===== src/rtl/uart_tx_arbiter.sv =====
// Round-robin arbiter sharing one uart_tx serializer among NUM_CH byte requesters, with a tx_done watchdog.
// Optional inter-frame idle gap enabled by defining UART_ARB_GAP_EN.
module uart_tx_arbiter #(
    parameter int NUM_CH         = 4,
    parameter int TIMEOUT_CYCLES = 1000,
    parameter int GAP_CYCLES     = 16
) (
    input  logic                      clk,
    input  logic                      reset,
    input  logic [NUM_CH-1:0]         req_valid,
    input  logic [NUM_CH*8-1:0]       req_data,
    output logic [NUM_CH-1:0]         req_ready,
    output logic                      tx_start,
    output logic [7:0]                tx_data,
    input  logic                      tx_done,
    output logic                      busy,
    output logic [$clog2(NUM_CH)-1:0] grant_id,
    output logic                      timeout_err
);

    // state | meaning
    // IDLE  | waiting for any req_valid; grants on the edge it sees one
    // WAIT  | frame handed to uart_tx; waiting for tx_done or watchdog expiry
    // GAP   | idle spacing between frames (UART_ARB_GAP_EN builds only)

    localparam int IDW = $clog2(NUM_CH);
    localparam int WDW = $clog2(TIMEOUT_CYCLES + 1);

    if (NUM_CH < 2 || NUM_CH > 8 || TIMEOUT_CYCLES < 2 || GAP_CYCLES < 1) begin : g_bad_param
        $error("uart_tx_arbiter: illegal parameter value");
    end

    typedef enum logic [1:0] {
        IDLE = 2'd0,
        WAIT = 2'd1
`ifdef UART_ARB_GAP_EN
        ,GAP = 2'd2
`endif
    } state_t;

    state_t           state;
    logic [IDW-1:0]   last;
    logic [WDW-1:0]   wd_cnt;
    logic             sel_found;
    logic [IDW-1:0]   sel;
    int               idx;

`ifdef UART_ARB_GAP_EN
    localparam int GPW = $clog2(GAP_CYCLES + 1);
    logic [GPW-1:0]   gap_cnt;
`endif

    // First set req_valid bit scanning upward from the channel after the last grant.
    always_comb begin
        sel_found = 1'b0;
        sel       = '0;
        idx       = 0;
        for (int i = 1; i <= NUM_CH; i++) begin
            idx = int'(last) + i;
            if (idx >= NUM_CH) idx = idx - NUM_CH;
            if (!sel_found && req_valid[idx[IDW-1:0]]) begin
                sel_found = 1'b1;
                sel       = idx[IDW-1:0];
            end
        end
    end

    always_ff @(posedge clk or posedge reset) begin
        if (reset) begin
            state       <= IDLE;
            req_ready   <= '0;
            tx_start    <= 1'b0;
            tx_data     <= 8'h00;
            busy        <= 1'b0;
            grant_id    <= '0;
            timeout_err <= 1'b0;
            wd_cnt      <= '0;
            last        <= IDW'(NUM_CH - 1);
`ifdef UART_ARB_GAP_EN
            gap_cnt     <= '0;
`endif
        end else begin
            req_ready <= '0;
            tx_start  <= 1'b0;
            case (state)
                IDLE: begin
                    if (sel_found) begin
                        tx_data        <= req_data[{sel, 3'b000} +: 8];
                        tx_start       <= 1'b1;
                        req_ready[sel] <= 1'b1;
                        grant_id       <= sel;
                        last           <= sel;
                        wd_cnt         <= '0;
                        busy           <= 1'b1;
                        state          <= WAIT;
                    end
                end
                WAIT: begin
                    // tx_done takes priority over a watchdog expiry in the same cycle
                    if (tx_done) begin
`ifdef UART_ARB_GAP_EN
                        gap_cnt <= '0;
                        state   <= GAP;
`else
                        busy    <= 1'b0;
                        state   <= IDLE;
`endif
                    end else if (wd_cnt == WDW'(TIMEOUT_CYCLES - 1)) begin
                        timeout_err <= 1'b1;
                        busy        <= 1'b0;
                        state       <= IDLE;
                    end else begin
                        wd_cnt <= wd_cnt + 1'b1;
                    end
                end
`ifdef UART_ARB_GAP_EN
                GAP: begin
                    if (gap_cnt == GPW'(GAP_CYCLES - 1)) begin
                        busy  <= 1'b0;
                        state <= IDLE;
                    end else begin
                        gap_cnt <= gap_cnt + 1'b1;
                    end
                end
`endif
                default: begin
                    busy  <= 1'b0;
                    state <= IDLE;
                end
            endcase
        end
    end

endmodule

===== config.mk =====
export PLATFORM = ihp-sg13g2
export DESIGN_NAME = uart_tx_arbiter
export DESIGN_NICKNAME = d
export VERILOG_FILES = /design/src/rtl/uart_tx_arbiter.sv
export SDC_FILE = /design/constraint.sdc
export NUM_CORES = 1
export LEC_CHECK = 0
export CAP_MARGIN = 20
export CORE_MARGIN = 20
export CORE_UTILIZATION = 50
export CTS_BUF_LIST = sg13g2_buf_2
export CTS_CLUSTER_SIZE = 6
export DETAILED_ROUTE_END_ITERATION = 10
export DONT_BUFFER_PORTS = 1
export PLACE_DENSITY = 0.77
export SYNTH_ARGS = -nofsm -noshare
export SYNTH_HDL_FRONTEND = slang
export SYNTH_SLANG_ARGS = --single-unit

===== constraint.sdc =====
create_clock -name clk -period 1.6 [get_ports clk]
set_clock_uncertainty 0.15 [all_clocks]
set_input_delay 0.16 -clock clk [delete_from_list [all_inputs] [get_ports clk]]
set_output_delay 0.16 -clock clk [all_outputs]
set_load 0.02 [all_outputs]

==> results.txt <==
----------------------------------------------------
[Clock tree]
  Skew-Pair Late Insertion Delay ... 0.22 ns
  CTS Buf Count ... 9
  Count of H-tree levels built during CTS ... 3
  Total clock sinks ... 29
  Number of buffers on the longest clock path ... 2
  Cell chosen for the clock root ... sg13g2_buf_2
  Clock transition at the registers of the reported paths ... 0.05 ns
  Clock tree from TritonCTS ... done

[Global routing]
  Total congestion overflow ... 0
  GR Metal4 Demand/Resource ... 0
  Pin count of the biggest net entering global routing ... 9
  Layer carrying the most global-route usage ... Metal2
  Metal3 GRT Util ... 0.0916
  Wire length of the first global-routing pass ... 9920 um
  Routing usage on Metal2 ... 0.184
  Initial antenna violation count ... 0
  Number of global-route vias before repair ... 1476
  Global-route usage over all layers ... 0.0658

[Final layout]
  Layout cell share with drive strength beyond 1 ... 0.0625
  Register Area ... 1420 um^2
  Count of nets after finishing ... 262
  Signed area change from the synthesized netlist to the final layout ... 17.9%
  Number of antenna repair diodes ... 0
  Count of fill cells added during filler insertion ... 262
  Total area of multi-input combinational cells ... 1360 um^2

[Setup path]
  CP Data Arrival Time ... 1.41 ns
  Crit Path Max Fanout ... 8
  Type of origin of the critical path ... flip-flop
  Endpoint type of the worst setup path ... flip-flop
  Startpoint of the lowest-slack register-to-register path ... last[1]
  Crit path required time ... 1.53 ns
  R2r setup slk ... 0.13 ns
  Start point of the critical path ... last[1]
  Worst setup path class ... reg -> reg

[Synthesis]
  Top cell type's share of synthesized area ... 0.480
  Total number of yosys warnings ... 1
  Cell type contributing the most total cell area after synthesis ... sg13g2_dfrbpq_1
  Post-synthesis sequential area ratio ... 0.480
  Seq cells post-synth ... 29
  Post-Synthesis Net Count ... 216
  Most used standard cell by instance count after synthesis ... sg13g2_dfrbpq_1
  Dominant register cell in the synthesized netlist ... sg13g2_dfrbpq_1
  Compound-cell area share of the yosys netlist ... 0.174
  Number of unique standard cell types used by synthesis ... 30
  Post-synthesis mux area share ... 0.0306
  Netlist Area Pre-Place ... 2960 um^2
  Commonest cells post-synth ... sg13g2_dfrbpq_1, sg13g2_and3_1, sg13g2_inv_1, sg13g2_a221oi_1, sg13g2_o21ai_1
  Average cell area after synthesis ... 16.7 um^2
  Instance count of the mapped netlist ... 177
  Post-synthesis share of cell area spent on and, or, nand and nor gates ... 0.248
  Area contributors post-synth ... sg13g2_dfrbpq_1, sg13g2_and3_1, sg13g2_a221oi_1
  Main combinational cell family by area after synthesis ... simple AND/OR/NAND/NOR gates
  Area share of xor/xnor cells in the synthesized design ... 0.00490

[Power and ir drop]
  Internal portion of total power ... 1.75 mW
  Maximum ir drop on the vdd rail ... 10.6 mV
  Fraction of power spent switching nets ... 0.307
  Overall power consumption ... 2.52 mW
  Power per cell area ... 722 nW/um^2
  Sequential share of power ... 0.616
  Part of the total power dissipated in the clock network ... 0.109
  Reported leakage power ... 148 nW
  Switching power of the nets ... 0.774 mW
  Comb power frac ... 0.274

[Run status]
  Result of the run ... complete, no violations

[Drt]
  Via Count ... 1635
  DR pass1 iterations ... 4
  Number of nets still failing antenna checks after routing ... 0
  Metal2 routed wirelength after detailed routing ... 3360 um
  Number of DRC markers after the initial detailed-route iteration ... 128
  Metal4 WL post-DR ... 571 um
  Wire length reported by the detailed router ... 6680 um
  Routed length per placed instance ... 29.8 um
  Average via count per standard cell ... 7.30
  Routed wl Metal3 ... 2750 um
  Post-route DRC violation count ... 0

[Timing]
  Final setup violation count ... 0
  Max Freq ... 0.679 GHz
  Max-slew violations ... 0
  Tcrit/Tclk final ... 0.920
  Final-layout setup total negative slack ... 0 ns
  Final period demand of the worst path ... 1.47 ns
  Setup repair after global routing missed its margin ... no
  Max-fanout violation count ... 0
  Final Hold Violating Endpoints ... 0
  Actual slew at the worst max-slew pin ... 0.354 ns
  Worst slew margin relative to its limit ... 0.859

[Die]
  Die Y ... 117 um
  Floorplan core area ... 5520 um^2
  Starting Density ... 0.537
  Die width ... 117 um
  Tap cells ... 0
  # IOs ... 56
  Die Footprint ... 13700 um^2
  Cell Rows ... 19

[Run]
  Number of violations of the max-capacitance limit ... 0

[Placed design]
  Routability congestion estimate from global placement ... 0.616
  Placed wire-length estimate after detailed placement ... 4940 um
  Number of port buffers ... 0

[Min path]
  Classification of the worst-slack hold path ... in -> reg
  Beginning of the worst hold path ... req_data[23]

----------------------------------------------------
[power by group through the flow]
stage                     clock network, mW  registers, mW  logic (mW)
final                                 0.276           1.55       0.691
after CTS                             0.283           1.56       0.664
after detailed placement                  0           1.58       0.631
after global placement                    0           1.57       0.605
after global routing                  0.313           1.58       0.760
after floorplan                           0           1.51       0.504
[final timing paths]
path	to	depth (start not counted)
setup / recovery	tx_data[4]	6
max in group asynchronous	wd_cnt[0]	4
setup reg to reg	tx_data[4]	6
hold / removal	tx_data[7]	3
hold reg to reg	wd_cnt[4]	1
min in group asynchronous	req_ready[2]	2
[kinds of logic (layout without fill, tap and decap cells)]
logic type      Yosys count  in the layout
flops                    29             29
compound gates           44             44
simple gates             70             70
buf+inv                  28             75
mux                       5              5
xor+xnor                  1              1
[registers in the layout (all words and copies together), names as in the netlist]
signal	flops
req_ready	4
grant_id	2
busy	1
tx_data	8
wd_cnt	10
last	2
tx_start	1
timeout_err	1
[through the flow]
stage          instances   util  setup WS [ns]  cell area, um^2  hold slack [ns]
2_1_floorplan        177      -          0.369             2960            0.141
5_1_grt              224  0.633         0.0275             3490          0.00953
3_3_place_gp         188  0.549          0.206             3030            0.161
4_1_cts              219  0.623          0.106             3440          0.00558
6_report             224  0.633          0.127             3490           0.0309
3_5_place_dp         188  0.549          0.112             3030            0.163
[worst max-delay path, stage by stage, from the launching register on]
cell             delay (ns)
sg13g2_dfrbpq_1        0.26
sg13g2_nand2b_1        0.12
sg13g2_o21ai_1         0.12
sg13g2_o21ai_1         0.33
sg13g2_buf_1           0.19
sg13g2_a221oi_1        0.06
sg13g2_a221oi_1        0.10
[cell usage in the layout, fill, tap and decap left out, types with 2 or more instances in the layout]
cell                  instances
sg13g2_dfrbpq_1              29
sg13g2_buf_1                 24
sg13g2_dlygate4sd3_1         21
sg13g2_inv_1                 20
sg13g2_and3_1                19
sg13g2_a221oi_1              16
sg13g2_o21ai_1               12
sg13g2_a22oi_1               10
sg13g2_buf_2                 10
sg13g2_nand2_1                8
sg13g2_nand3_1                7
sg13g2_nor2_1                 6
sg13g2_mux2_1                 5
sg13g2_nand2b_1               4
sg13g2_or2_1                  4
sg13g2_nand4_1                3
sg13g2_and2_1                 3
sg13g2_nand3b_1               3
sg13g2_nor3_1                 3
sg13g2_a21oi_1                3
sg13g2_a21o_1                 3
sg13g2_nor2b_1                2
sg13g2_or4_1                  2
[final cells by class]
type	count	area share
Multi-Input combinational cell	120	0.388
Clock buffer	9	0.0234
Clock inverter	3	0.00468
Inverter	17	0.0265
Sequential cell	29	0.407
Timing Repair Buffer	46	0.151
[layer usage]
metal | vias to the layer above | part of all wire
Metal3 | 96 | 0.41
Metal5 | - | 0
Metal1 | 763 | -
Metal4 | 0 | 0.085
Metal2 | 776 | 0.50
[timing repair]
item,CTS,global route
setup buffers,0,3
hold buffers,19,2
hold endpoints to repair,9,2
setup endpoints to repair,0,2
gates resized for setup,0,0
Note: power is estimated with default switching activity, not from simulation.
